[src/rtl/spi_ram_param_if.sv]
// spi_ram_param_if: bus between the SPI slave deserialiser and the RAM slave.
// The master side drives command words; the slave side returns read data and status strobes.
interface spi_ram_param_if #(
    parameter int DATA_WIDTH = 8
);
    logic [DATA_WIDTH+1:0] din;
    logic                  rx_valid;
    logic [DATA_WIDTH-1:0] dout;
    logic                  tx_valid;
    logic                  err;

    modport master (
        output din,
        output rx_valid,
        input  dout,
        input  tx_valid,
        input  err
    );

    modport slave (
        input  din,
        input  rx_valid,
        output dout,
        output tx_valid,
        output err
    );
endinterface

[src/rtl/spi_ram_param.sv]
// spi_ram_param: parametrised single-port RAM slave driven by 2-bit commands.
// Each command word carries a command in its top two bits and a payload below.
// Independent read and write pointers each carry a valid flag.
// Rejected commands raise a one-cycle err strobe.
// Optional feature: define SPI_RAM_AUTOINC_EN to make each successful data command
// advance its pointer, wrapping MEM_DEPTH-1 -> 0.
module spi_ram_param #(
    parameter int DATA_WIDTH = 8,
    parameter int MEM_DEPTH  = 256
) (
    input logic            clk,
    input logic            rst_n,
    spi_ram_param_if.slave bus
);
    localparam int ADDR_SIZE = $clog2(MEM_DEPTH);
    // Wide enough to hold both the payload and MEM_DEPTH without truncation.
    localparam int CMP_W     = (DATA_WIDTH > 32) ? DATA_WIDTH + 1 : 33;

    typedef enum logic [1:0] {
        CMD_WR_ADDR = 2'b00,
        CMD_WR_DATA = 2'b01,
        CMD_RD_ADDR = 2'b10,
        CMD_RD_DATA = 2'b11
    } cmd_e;

    logic [DATA_WIDTH-1:0] mem [MEM_DEPTH];

    logic [ADDR_SIZE-1:0]  wr_ptr_q, wr_ptr_d;
    logic [ADDR_SIZE-1:0]  rd_ptr_q, rd_ptr_d;
    logic                  wr_vld_q, wr_vld_d;
    logic                  rd_vld_q, rd_vld_d;
    logic [DATA_WIDTH-1:0] dout_q, dout_d;
    logic                  tx_valid_q, tx_valid_d;
    logic                  err_q, err_d;

    cmd_e                  cmd;
    logic [DATA_WIDTH-1:0] payload;
    logic                  addr_ok;
    logic                  mem_we;

`ifdef SPI_RAM_AUTOINC_EN
    localparam logic [ADDR_SIZE-1:0] LAST_ADDR = ADDR_SIZE'(MEM_DEPTH - 1);

    // The explicit wrap keeps non-power-of-two depths from walking off the array.
    function automatic logic [ADDR_SIZE-1:0] ptr_inc(input logic [ADDR_SIZE-1:0] p);
        return (p == LAST_ADDR) ? '0 : p + ADDR_SIZE'(1);
    endfunction
`endif

    assign cmd     = cmd_e'(bus.din[DATA_WIDTH+1:DATA_WIDTH]);
    assign payload = bus.din[DATA_WIDTH-1:0];
    assign addr_ok = CMP_W'(payload) < CMP_W'(MEM_DEPTH);

    // Decode the accepted command into next pointer, flag, read-data and strobe values.
    always_comb begin
        wr_ptr_d   = wr_ptr_q;
        rd_ptr_d   = rd_ptr_q;
        wr_vld_d   = wr_vld_q;
        rd_vld_d   = rd_vld_q;
        dout_d     = dout_q;
        tx_valid_d = 1'b0;
        err_d      = 1'b0;
        mem_we     = 1'b0;
        if (bus.rx_valid) begin
            unique case (cmd)
                CMD_WR_ADDR: begin
                    if (addr_ok) begin
                        wr_ptr_d = payload[ADDR_SIZE-1:0];
                        wr_vld_d = 1'b1;
                    end else begin
                        err_d = 1'b1;
                    end
                end
                CMD_WR_DATA: begin
                    if (wr_vld_q) begin
                        mem_we = 1'b1;
`ifdef SPI_RAM_AUTOINC_EN
                        wr_ptr_d = ptr_inc(wr_ptr_q);
`endif
                    end else begin
                        err_d = 1'b1;
                    end
                end
                CMD_RD_ADDR: begin
                    if (addr_ok) begin
                        rd_ptr_d = payload[ADDR_SIZE-1:0];
                        rd_vld_d = 1'b1;
                    end else begin
                        err_d = 1'b1;
                    end
                end
                CMD_RD_DATA: begin
                    if (rd_vld_q) begin
                        dout_d     = mem[rd_ptr_q];
                        tx_valid_d = 1'b1;
`ifdef SPI_RAM_AUTOINC_EN
                        rd_ptr_d = ptr_inc(rd_ptr_q);
`endif
                    end else begin
                        err_d = 1'b1;
                    end
                end
                default: ;
            endcase
        end
    end

    // Control state and registered outputs; memory contents are deliberately not reset.
    always_ff @(posedge clk or negedge rst_n) begin
        if (!rst_n) begin
            wr_ptr_q   <= '0;
            rd_ptr_q   <= '0;
            wr_vld_q   <= 1'b0;
            rd_vld_q   <= 1'b0;
            dout_q     <= '0;
            tx_valid_q <= 1'b0;
            err_q      <= 1'b0;
        end else begin
            wr_ptr_q   <= wr_ptr_d;
            rd_ptr_q   <= rd_ptr_d;
            wr_vld_q   <= wr_vld_d;
            rd_vld_q   <= rd_vld_d;
            dout_q     <= dout_d;
            tx_valid_q <= tx_valid_d;
            err_q      <= err_d;
        end
    end

    // Memory write port; a write here is visible to a read on the very next edge.
    always_ff @(posedge clk) begin
        if (mem_we) begin
            mem[wr_ptr_q] <= payload;
        end
    end

    assign bus.dout     = dout_q;
    assign bus.tx_valid = tx_valid_q;
    assign bus.err      = err_q;
endmodule

[src/flat_wrapper.sv]
// flat-port wrapper written by rule: the top's interface ports become plain ports
module spi_ram_param_flat 
#(
    parameter int DATA_WIDTH = 8,
    parameter int MEM_DEPTH  = 256
)
  (clk, rst_n, bus_din, bus_rx_valid, bus_dout, bus_tx_valid, bus_err);
  spi_ram_param_if #(.DATA_WIDTH(DATA_WIDTH)) bus_i ();
  input logic clk;
  input logic rst_n;
  input wire logic [$bits(bus_i.din)-1:0] bus_din;
  input wire logic [$bits(bus_i.rx_valid)-1:0] bus_rx_valid;
  output wire logic [$bits(bus_i.dout)-1:0] bus_dout;
  output wire logic [$bits(bus_i.tx_valid)-1:0] bus_tx_valid;
  output wire logic [$bits(bus_i.err)-1:0] bus_err;
  assign bus_i.din = bus_din;
  assign bus_i.rx_valid = bus_rx_valid;
  assign bus_dout = bus_i.dout;
  assign bus_tx_valid = bus_i.tx_valid;
  assign bus_err = bus_i.err;
  spi_ram_param #(.DATA_WIDTH(DATA_WIDTH), .MEM_DEPTH(MEM_DEPTH)) u_core (.clk(clk), .rst_n(rst_n), .bus(bus_i));
endmodule
[config.mk]
export PLATFORM = asap7
export DESIGN_NAME = spi_ram_param_flat
export DESIGN_NICKNAME = d
export VERILOG_FILES = /design/src/rtl/spi_ram_param_if.sv /design/src/rtl/spi_ram_param.sv /design/src/flat_wrapper.sv
export SDC_FILE = /design/constraint.sdc
export NUM_CORES = 2
export LEC_CHECK = 0
export ABC_AREA = 1
export BUFFER_PORTS_ARGS = -buffer_cell BUFx3_ASAP7_75t_R
export CAP_MARGIN = 0
export CORE_ASPECT_RATIO = 1.2
export CORE_MARGIN = 0.5
export CORE_UTILIZATION = 57
export CORNER = TC
export CTS_CLUSTER_SIZE = 30
export DETAILED_ROUTE_END_ITERATION = 10
export GPL_TIMING_DRIVEN = 0
export PLACE_DENSITY_LB_ADDON = 0.2
export SYNTH_ARGS = -nofsm -noshare
export SYNTH_HDL_FRONTEND = slang
export SYNTH_SLANG_ARGS = --single-unit
[constraint.sdc]
# times in ps, capacitances in fF
create_clock -name clk -period 339 [get_ports clk]
set_clock_uncertainty 20 [all_clocks]
set_input_delay 16.95 -clock clk [delete_from_list [all_inputs] [get_ports clk]]
set_output_delay 16.95 -clock clk [all_outputs]
set_load 0.5 [all_outputs]
[asap7_excerpts/config.mk]
# Some lines of asap7/config.mk
# A value set with ?= is a default, which the design's own settings replace.
export DONT_USE_CELLS          = *x1p*_ASAP7* *xp*_ASAP7*
export DONT_USE_CELLS          += SDF* ICG*
export PLACE_DENSITY ?= 0.60
export MIN_ROUTING_LAYER       ?= M2
export MIN_CLK_ROUTING_LAYER   ?= M4
export MAX_ROUTING_LAYER       ?= M7
[asap7_excerpts/tech.lef]
# Some lines of asap7/lef/asap7_tech_1x_201209.lef
LAYER M1
  TYPE ROUTING ;
  DIRECTION VERTICAL ;
  PITCH 0.036 ;
  WIDTH 0.018 ;
END M1
LAYER M2
  TYPE ROUTING ;
  DIRECTION HORIZONTAL ;
  WIDTH 0.018 ;
  PITCH 0.045 0.036 ;
END M2
LAYER M3
  TYPE ROUTING ;
  DIRECTION VERTICAL ;
  PITCH 0.036 ;
  WIDTH 0.018 ;
END M3
LAYER M4
  TYPE ROUTING ;
  DIRECTION HORIZONTAL ;
  PITCH 0.048 ;
  WIDTH 0.024 ;
END M4
LAYER M5
  TYPE ROUTING ;
  DIRECTION VERTICAL ;
  PITCH 0.048 ;
  WIDTH 0.024 ;
END M5
LAYER M6
  TYPE ROUTING ;
  DIRECTION HORIZONTAL ;
  PITCH 0.064 ;
  WIDTH 0.032 ;
END M6
LAYER M7
  TYPE ROUTING ;
  DIRECTION VERTICAL ;
  PITCH 0.064 ;
  WIDTH 0.032 ;
  TYPE ROUTING ;
  DIRECTION VERTICAL ;
END M7
# Some lines of asap7/lef/asap7sc7p5t_28_R_1x_220121a.lef
SITE asap7sc7p5t
  CLASS CORE ;
  SIZE 0.054 BY 0.270 ;
END asap7sc7p5t
[asap7_excerpts/setRC.tcl]
# Some lines of asap7/setRC.tcl
# Resistance in kohm and capacitance in fF, per um of wire. Final timing uses extracted values instead.
set_layer_rc -layer M2 -resistance 4.62311E-02 -capacitance 1.84542E-01
set_layer_rc -layer M3 -resistance 3.63251E-02 -capacitance 1.53955E-01
set_layer_rc -layer M4 -resistance 2.03083E-02 -capacitance 1.89434E-01
set_layer_rc -layer M5 -resistance 1.93005E-02 -capacitance 1.71593E-01
set_layer_rc -layer M6 -resistance 1.18619E-02 -capacitance 1.76146E-01
set_layer_rc -layer M7 -resistance 1.25311E-02 -capacitance 1.47030E-01
set_wire_rc -signal -resistance 3.23151E-02 -capacitance 1.73323E-01
set_wire_rc -clock -resistance 5.13971E-02 -capacitance 1.44549E-01
[asap7_excerpts/cells.lib]
/* Parts of the Liberty data used for synthesis and timing (excerpt, values as in the source).
   Cells: for some kinds of gate, the type with the most instances after synthesis. Some cells of
   the worst setup path after layout are included. Some of that path's arcs have their delay table,
   with only the index points near the path's slews and loads. Where several tables fit an arc's
   edges, the slowest sets its delay; tables that set no delay on this path are left out. All files
   have the units and conditions of the first. Everything else is left out. */
/* asap7/lib/NLDM/asap7sc7p5t_AO_RVT_TT_nldm_211120.lib.gz */
library (asap7sc7p5t_AO_RVT_TT_nldm_211120) {
  delay_model : table_lookup;
  capacitive_load_unit (1,ff);
  leakage_power_unit : "1pW";
  time_unit : "1ps";
  voltage_unit : "1V";
  nom_temperature : 25;
  nom_voltage : 0.7;
  operating_conditions (PVT_0P7V_25C) {
    process : 1;
    temperature : 25;
    voltage : 0.7;
  }
  lu_table_template (delay_template_7x7_x1) {
    variable_1 : input_net_transition;
    variable_2 : total_output_net_capacitance;
  }
  cell (AOI21x1_ASAP7_75t_R) {
    area : 0.11664;
    pin (Y) {
      direction : output;
      function : "(!A1 * !B) + (!A2 * !B)";
      max_capacitance : 23.04;
      timing () {
        related_pin : "B";
        timing_sense : negative_unate;
        timing_type : combinational;
        when : "(A1 * !A2)";
        cell_rise (delay_template_7x7_x1) {
          index_1 ("80, 160, 320");
          index_2 ("0.72, 1.44");
          values ( \
            "24.8988, 30.3837", \
            "32.4026, 39.7459", \
            "42.3474, 52.0501" \
          );
        }
      }
    }
    pin (A1) {
      direction : input;
      capacitance : 1.11252;
    }
    pin (A2) {
      direction : input;
      capacitance : 0.963289;
    }
    pin (B) {
      direction : input;
      capacitance : 1.13437;
    }
  }
}
/* asap7/lib/NLDM/asap7sc7p5t_INVBUF_RVT_TT_nldm_220122.lib.gz */
library (asap7sc7p5t_INVBUF_RVT_TT_nldm_211120) {
  lu_table_template (delay_template_7x7_x1) {
    variable_1 : input_net_transition;
    variable_2 : total_output_net_capacitance;
  }
  cell (BUFx12f_ASAP7_75t_R) {
    area : 0.26244;
    pin (Y) {
      direction : output;
      function : "A";
      max_capacitance : 368.64;
      timing () {
        related_pin : "A";
        timing_sense : positive_unate;
        timing_type : combinational;
        cell_fall (delay_template_7x7_x1) {
          index_1 ("40, 80, 160");
          index_2 ("11.52, 23.04, 46.08");
          values ( \
            "30.0249, 34.0631, 41.1239", \
            "38.3931, 42.6129, 49.87", \
            "49.8208, 54.4359, 61.9201" \
          );
        }
      }
    }
    pin (A) {
      direction : input;
      capacitance : 2.34288;
    }
  }
  cell (BUFx6f_ASAP7_75t_R) {
    area : 0.1458;
    pin (Y) {
      direction : output;
      function : "A";
      max_capacitance : 184.32;
      timing () {
        related_pin : "A";
        timing_sense : positive_unate;
        timing_type : combinational;
        cell_fall (delay_template_7x7_x1) {
          index_1 ("40, 80, 160");
          index_2 ("2.88, 5.76, 11.52");
          values ( \
            "27.2737, 29.6023, 33.501", \
            "35.5785, 38.1133, 42.1747", \
            "46.8189, 49.6562, 54.0969" \
          );
        }
      }
    }
    pin (A) {
      direction : input;
      capacitance : 1.20287;
    }
  }
}
/* asap7/lib/NLDM/asap7sc7p5t_OA_RVT_TT_nldm_211120.lib.gz */
library (asap7sc7p5t_OA_RVT_TT_nldm_211120) {
  lu_table_template (delay_template_7x7_x1) {
    variable_1 : input_net_transition;
    variable_2 : total_output_net_capacitance;
  }
  cell (OA21x2_ASAP7_75t_R) {
    area : 0.10206;
    leakage_power () {
      value : 177.822;
    }
    pin (Y) {
      direction : output;
      function : "(A1 * B) + (A2 * B)";
      max_capacitance : 92.16;
    }
    pin (A1) {
      direction : input;
      capacitance : 0.554684;
    }
    pin (A2) {
      direction : input;
      capacitance : 0.584891;
    }
    pin (B) {
      direction : input;
      capacitance : 0.572654;
    }
  }
  cell (OAI21x1_ASAP7_75t_R) {
    area : 0.11664;
    pin (Y) {
      direction : output;
      function : "(!A1 * !A2) + (!B)";
      max_capacitance : 46.08;
      timing () {
        related_pin : "A2";
        timing_sense : negative_unate;
        timing_type : combinational;
        cell_fall (delay_template_7x7_x1) {
          index_1 ("20, 40, 80");
          index_2 ("2.88, 5.76");
          values ( \
            "17.8524, 26.0543", \
            "21.9755, 30.9006", \
            "28.0838, 38.6772" \
          );
        }
      }
    }
    pin (A1) {
      direction : input;
      capacitance : 1.1124;
    }
    pin (A2) {
      direction : input;
      capacitance : 0.952497;
    }
    pin (B) {
      direction : input;
      capacitance : 1.25069;
    }
  }
}
/* asap7/lib/NLDM/asap7sc7p5t_SEQ_RVT_TT_nldm_220123.lib */
library (asap7sc7p5t_SEQ_RVT_TT_nldm_220123) {
  lu_table_template (delay_template_7x7) {
    variable_1 : input_net_transition;
    variable_2 : total_output_net_capacitance;
  }
  cell (DFFASRHQNx1_ASAP7_75t_R) {
    area : 0.37908;
    pin (QN) {
      direction : output;
      function : "IQN";
      max_capacitance : 46.08;
      timing () {
        related_pin : "CLK";
        timing_sense : non_unate;
        timing_type : rising_edge;
        cell_fall (delay_template_7x7) {
          index_1 ("20, 40, 80");
          index_2 ("0.72, 1.44");
          values ( \
            "57.3852, 63.2169", \
            "63.0432, 68.8819", \
            "71.2421, 77.1001" \
          );
        }
      }
    }
    pin (CLK) {
      direction : input;
      capacitance : 0.462899;
    }
    pin (D) {
      direction : input;
      capacitance : 0.561679;
    }
    pin (RESETN) {
      direction : input;
      capacitance : 0.73979;
    }
    pin (SETN) {
      direction : input;
      capacitance : 1.07945;
    }
    ff (IQN,IQNN) {
      clear : "!SETN";
      clocked_on : "CLK";
      next_state : "!D";
      preset : "!RESETN";
    }
  }
  cell (DFFHQNx1_ASAP7_75t_R) {
    area : 0.2916;
    leakage_power () {
      value : 229.737;
    }
    pin (QN) {
      direction : output;
      function : "IQN";
      max_capacitance : 46.08;
    }
    pin (CLK) {
      direction : input;
      capacitance : 0.474736;
    }
    pin (D) {
      direction : input;
      capacitance : 0.558822;
    }
    ff (IQN,IQNN) {
      clocked_on : "CLK";
      next_state : "!D";
    }
  }
}
/* asap7/lib/NLDM/asap7sc7p5t_SIMPLE_RVT_TT_nldm_211120.lib.gz */
library (asap7sc7p5t_SIMPLE_RVT_TT_nldm_211120) {
  cell (NAND2x1_ASAP7_75t_R) {
    area : 0.08748;
    leakage_power () {
      value : 91.2355;
    }
    pin (Y) {
      direction : output;
      function : "(!A) + (!B)";
      max_capacitance : 46.08;
    }
    pin (A) {
      direction : input;
      capacitance : 0.990183;
    }
    pin (B) {
      direction : input;
      capacitance : 0.990331;
    }
  }
}
---- Word-level counts from Yosys, hierarchy flattened ----
Memories as Yosys holds them, arrays and structs flattened. A register that Yosys moved wholly into a read port is not among the register bits.
Cells that the tools add are included.
storage, ports and cells
  memories kept ........................... 1
  RAM bits ................................ 2048
  output and inout port bits .............. 10
  register bits after elaboration ......... 20
  word-level logic and storage cells ...... 28
memories
  name        depth  width  read ports  clocked after Yosys merged registers in  wr ports  RTL line             source
  u_core.mem  256    8      1           1                                        1         spi_ram_param.sv:26  logic [DATA_WIDTH-1:0] mem [MEM_DEPTH];
operators by class
  equality and inequality tests ........... 3
  reductions and logical operators ........ 6
  multiplexer cells ....................... 12
operator list
  kind                                                              count
  1-bit two-way mux                                                 11
  2-bit == test (second input constant)                             2
  2-bit AND reduction                                               2
  1-bit one-hot mux with 3 select lines                             1
  3-bit AND reduction                                               1
  2-bit by 1-bit == test with 1-bit output (second input constant)  1
  2-bit logical NOT                                                 1
  2-bit OR reduction                                                1
  1-bit logical NOT                                                 1

---- Depth between registers and ports, before layout ----
  word-level depth ........................ 5
  depth in mapped cells ................... 14
  depth with buffers taken out ............ 11

---- Worst setup path before layout ----
No wires, ideal clock.
  path kind ............................... register to register
  from .................................... register u_core.rd_ptr_q[0]
  to ...................................... register u_core.dout_q[2], in the netlist u_core.bus.dout[2], read port of u_core.mem
  data arrival time ....................... 307.2 ps
  data required time ...................... 294.3 ps
  clock period less this slack ............ 352.0 ps
  buffers on the path ..................... 4
  slack ................................... -13.0 ps
  cell stages (with the launch flop) ...... 14
  cell sequence ........................... DFFASRHQNx1 > INVx2 > BUFx6f > BUFx4f > BUFx3 > BUFx4f > AOI21x1 > OAI21x1 > OAI21x1 > OAI21x1 > OAI21x1 > OAI21x1 > NOR2x1 > OAI21x1
RTL lines
  item                      RTL line              source
  start: declaration        spi_ram_param.sv:29   logic [ADDR_SIZE-1:0] rd_ptr_q, rd_ptr_d;
  start signal: assignment  spi_ram_param.sv:120  rd_ptr_q <= rd_ptr_d;
  end: declaration          spi_ram_param.sv:32   logic [DATA_WIDTH-1:0] dout_q, dout_d;

---- Cells and area after synthesis, for the excerpt's cell types ----
cells by type
  cell              count  total area (um^2)
  OA21x2            2140   218.408
  DFFHQNx1          2048   597.197
  NAND2x1           1696   148.366
  OAI21x1           717    83.631
  AOI21x1           295    34.409
  BUFx6f            182    26.536
  DFFASRHQNx1       28     10.614
  BUFx12f           26     6.823
  other types (27)  4292   362.663
  all cells         11424  1488.647

---- Worst setup path after layout, arc by arc ----
Loads are pin plus wire capacitance. Wire resistance can move a delay away from a plain table lookup.
start of the path
  path kind ............................... register to register
  launch clock arrival .................... 121.0 ps
arcs
  cell         arc      edges       input wire delay (ps)  input slew (ps)  load (fF)  cell delay (ps)
  DFFASRHQNx1  CLK->QN  rise->fall  0.0                    21.4             0.59       56.7
  BUFx2        A->Y     fall->fall  0.0                    19.6             11.99      37.7
  BUFx6f       A->Y     fall->fall  6.5                    53.8             8.24       33.9
  BUFx4f       A->Y     fall->fall  0.9                    16.4             25.27      30.1
  BUFx12f      A->Y     fall->fall  13.4                   68.0             30.00      34.4
  AOI21x1      B->Y     fall->rise  32.6                   104.6            1.31       32.1
  OAI21x1      A1->Y    rise->fall  0.1                    37.2             1.77       16.7
  OAI21x1      A2->Y    fall->rise  0.4                    35.0             2.45       24.6
  OAI21x1      A2->Y    rise->fall  0.7                    43.3             4.23       26.2
  OAI21x1      A2->Y    fall->rise  1.6                    56.5             1.11       22.0
  OAI21x1      A2->Y    rise->fall  0.1                    24.8             3.91       21.3
  OAI21x1      A2->Y    fall->rise  1.6                    70.9             1.03       23.5
at the end point
  data arrival time ....................... 538.3 ps
  data required time ...................... 412.3 ps
  slack ................................... -126.0 ps

==> flow_summary.json <==
{
  "period_needed_ps": 465,
  "p_leak_nw": 2000,
  "ant_nets": 0,
  "fin_crit_sh": 1.37,
  "status": "finished with violations",
  "crit_chain": "BUFx2 -> BUFx6f -> BUFx4f -> BUFx12f -> AOI21x1 -> OAI21x1 -> OAI21x1 -> OAI21x1 -> OAI21x1 -> OAI21x1 -> OAI21x1",
  "area_growth_syn_to_layout_pct": 17.0,
  "ys.warnings.count": 1,
  "cp.arrival_ps": 538,
  "synthTopCellsByCount": "2140 x OA21x2, 2048 x DFFHQNx1, 1696 x NAND2x1",
  "core_area_sq_mm": 0.00260,
  "violations": "setup timing",
  "tightest_slew_ps": 234,
  "synth_top_area_frac": 0.401,
  "die-area_sq_mm": 0.00272,
  "port_buffers": 18,
  "slew_viol_final": 0,
  "max_stage_delay_ps": 57,
  "synthFlopType": "DFFHQNx1",
  "cts_max_path_buffers": 3,
  "rsz0062_at_grt": "yes",
  "cts_made_buffers": 105,
  "wire_per_inst_um": 5.54,
  "cts_sinks": 2076,
  "slew_headroom": 0.268,
  "grt_usage": 0.307,
  "cp_num_buf_inv": 4,
  "hold_class": "input pin to flop",
  "crit_type": "flop to flop",
  "grt_max_degree": 29,
  "initial_core_util": 0.572,
  "num_rows": 207,
  "nets": 12700,
  "fp.dieH_um": 57.0,
  "async_flop_share": 0.0135,
  "highest_layer": "M7",
  "stdcell_area_sq_mm": 0.00174,
  "grt_pass1_wl_um": 90200,
  "cts_tree": "done",
  "post_drt_via_cell_ratio": 9.98,
  "path_max_fanout": 10,
  "htreeDepth": 3,
  "fin_total_pwr_mw": 20.8,
  "drc": 0,
  "yosys-top-cells-area": "DFFHQNx1 40%, OA21x2 15%, NAND2x1 10%",
  "vias": 132000,
  "ir_drop_mv": 8.69,
  "drt-pass1-iter-count": 6,
  "drtIter0Drc": 3494,
  "placed_area_sq_mm": 0.00151,
  "syn_avg_cell_area_sq_um": 0.130,
  "setup_slack_ps": -126,
  "pin_count": 23,
  "grt_pass1_vias": 101000,
  "hpwlAfterDp_um": 48300,
  "wl_um": 73400,
  "n_antenna_cell": 0,
  "postSynthCellCount": 11400,
  "endpoint_kind": "flop",
  "drt-m2-wl_um": 16300,
  "fmax_mhz": 2150,
  "synth-seq-cells": 2076,
  "drive_gt1_frac": 0.416,
  "hold_slack_ps": 11.9,
  "ys_seq_area_frac": 0.408,
  "drv_cap": 0,
  "required_ps": 412,
  "dp.cells": 12000,
  "yosysMostFrequentCell": "OA21x2",
  "cts_root_buffer": "BUFx16f",
  "syn_area_sq_mm": 0.00149,
  "start_kind": "flop",
  "clock_latency_ps": 130,
  "stdcell_count": 13200,
  "grt-ovfl-total": 0,
  "m3_length_um": 29700,
  "gp_congestion": 0.784,
  "wl_m4_um": 16800,
  "dieWidth_um": 47.7,
  "dp_slack_ps": -165,
  "cp_common_cell": "OAI21x1",
  "pwr_density_cell_mw_per_mm2": 12000,
  "hold_viol": 0,
  "synth_cell_types": 35,
  "clk_transition_reported_paths_ps": 25,
  "synth_top_cell_by_area": "DFFHQNx1",
  "cp_slowest_cell": "DFFASRHQNx1",
  "crit_family": "compound AO/OA/AOI/OAI gates",
  "setup_viol": 1951
}
## cell families (layout without fill, tap and decap cells)
group | count (synthesis) | after routing | share of synthesized area
AOI/OAI and AO/OA | 4670 | 4670 | 0.318
and+or+nand+nor | 3186 | 3186 | 0.194
other | 1 | 28 | 0.0000294
buffers and inverters | 1491 | 2771 | 0.0790
DFF | 2076 | 2076 | 0.408
## flip-flops by register name, indices dropped and copies added, names as in the netlist
register,flops
u_core.bus.dout,8
u_core.wr_ptr_q,8
u_core.rd_ptr_q,8
u_core.bus.tx_valid,1
u_core.mem,2048
u_core.bus.err,1
u_core.wr_vld_q,1
u_core.rd_vld_q,1
## worst paths after layout
path | endpoint | depth (start not counted) | slack [ps] | start
max in group asynchronous | u_core.rd_ptr_q[3]$_DFFE_PN0P_ | 9 | 226 | rst_n
max reg2reg | u_core.bus.dout[5]$_DFFE_PN0P_ | 11 | -126 | u_core.rd_ptr_q[2]$_DFFE_PN0P_
max | u_core.bus.dout[5]$_DFFE_PN0P_ | 11 | -126 | u_core.rd_ptr_q[2]$_DFFE_PN0P_
min | u_core.mem[40][5]$_DFFE_PP_ | 5 | 12 | bus_din[5]
min reg2reg | u_core.rd_vld_q$_DFFE_PN0P_ | 1 | 41 | u_core.rd_vld_q$_DFFE_PN0P_
min in group asynchronous | u_core.rd_vld_q$_DFFE_PN0P_ | 9 | 18 | rst_n
## stage by stage
| stage | setup TNS [ps] | utilization |
|---|---|---|
| 2_1_floorplan | -134 | - |
| 3_3_place_gp | -63737 | 0.579 |
| 3_5_place_dp | -66515 | 0.579 |
| 4_1_cts | -45258 | 0.635 |
| 5_1_grt | -60945 | 0.669 |
| 6_report | -51244 | 0.669 |
## worst reg2reg max path: stages, from the launching register on
cell and delay [ps]:
DFFASRHQNx1 57, BUFx2 38, BUFx6f 40, BUFx4f 31, BUFx12f 48, AOI21x1 65, OAI21x1 17, OAI21x1 25
OAI21x1 27, OAI21x1 24, OAI21x1 21, OAI21x1 25
## layer usage
layer,vias to the layer above,GRT usage
M3,17100,0.552
M6,120,0.0220
M2,69500,0.540
M1,40100,-
M5,872,0.189
M4,4537,0.232
M7,-,0.0114
## placed cells by master (no fill, tap or decap), types with 6 or more instances in the layout
cell and n:
OA22x2 8, TIEHIx1 28, BUFx4 14, BUFx12f 157
INVx3 20, AND2x2 69, NAND2x2 575, BUFx5 29
NOR2x1 994, BUFx4f 130, BUFx3 628, BUFx24 112
NAND2x1 1271, AOI211x1 19, AND3x1 60, AND2x4 24
BUFx6f 603, OAI22x1 23, AND3x4 7, BUFx16f 14
AOI21x1 295, BUFx2 525, NOR3x1 11, INVx5 6
AO21x2 20, DFFHQNx1 2048, OR3x1 8, BUFx10 27
INVx1 487, NOR2x2 26, AOI22x1 11, AO21x1 1436
DFFASRHQNx1 28, OA21x2 2140, OAI21x1 717, OR2x2 137
## layout make-up
class | instances | area, sq um
Fill cell | 12600 | 862
Multi-Input combinational cell | 7856 | 791
Sequential cell | 2076 | 608
Buffer | 990 | 124
Timing Repair Buffer | 1089 | 122
Clock buffer | 160 | 55.5
Inverter | 496 | 21.9
Tap cell | 518 | 15.1
Clock inverter | 36 | 4.43
Tie cell | 28 | 1.22
## power by group
group | total (mW) | leakage (nW) | switching [mW] | internal (mW)
clock network | 6.51 | 93.3 | 2.81 | 3.70
registers | 7.86 | 442 | 0.190 | 7.67
logic | 6.47 | 1460 | 4.22 | 2.25
## timing repair
action	CTS	global route
hold buffers	53	0
setup endpoints to repair	2047	2040
hold endpoints to repair	635	0
gates resized for setup	850	802
pin swaps	156	153
cloned	97	85
setup buffers	358	489
Note: power is estimated with default switching activity, not from simulation.
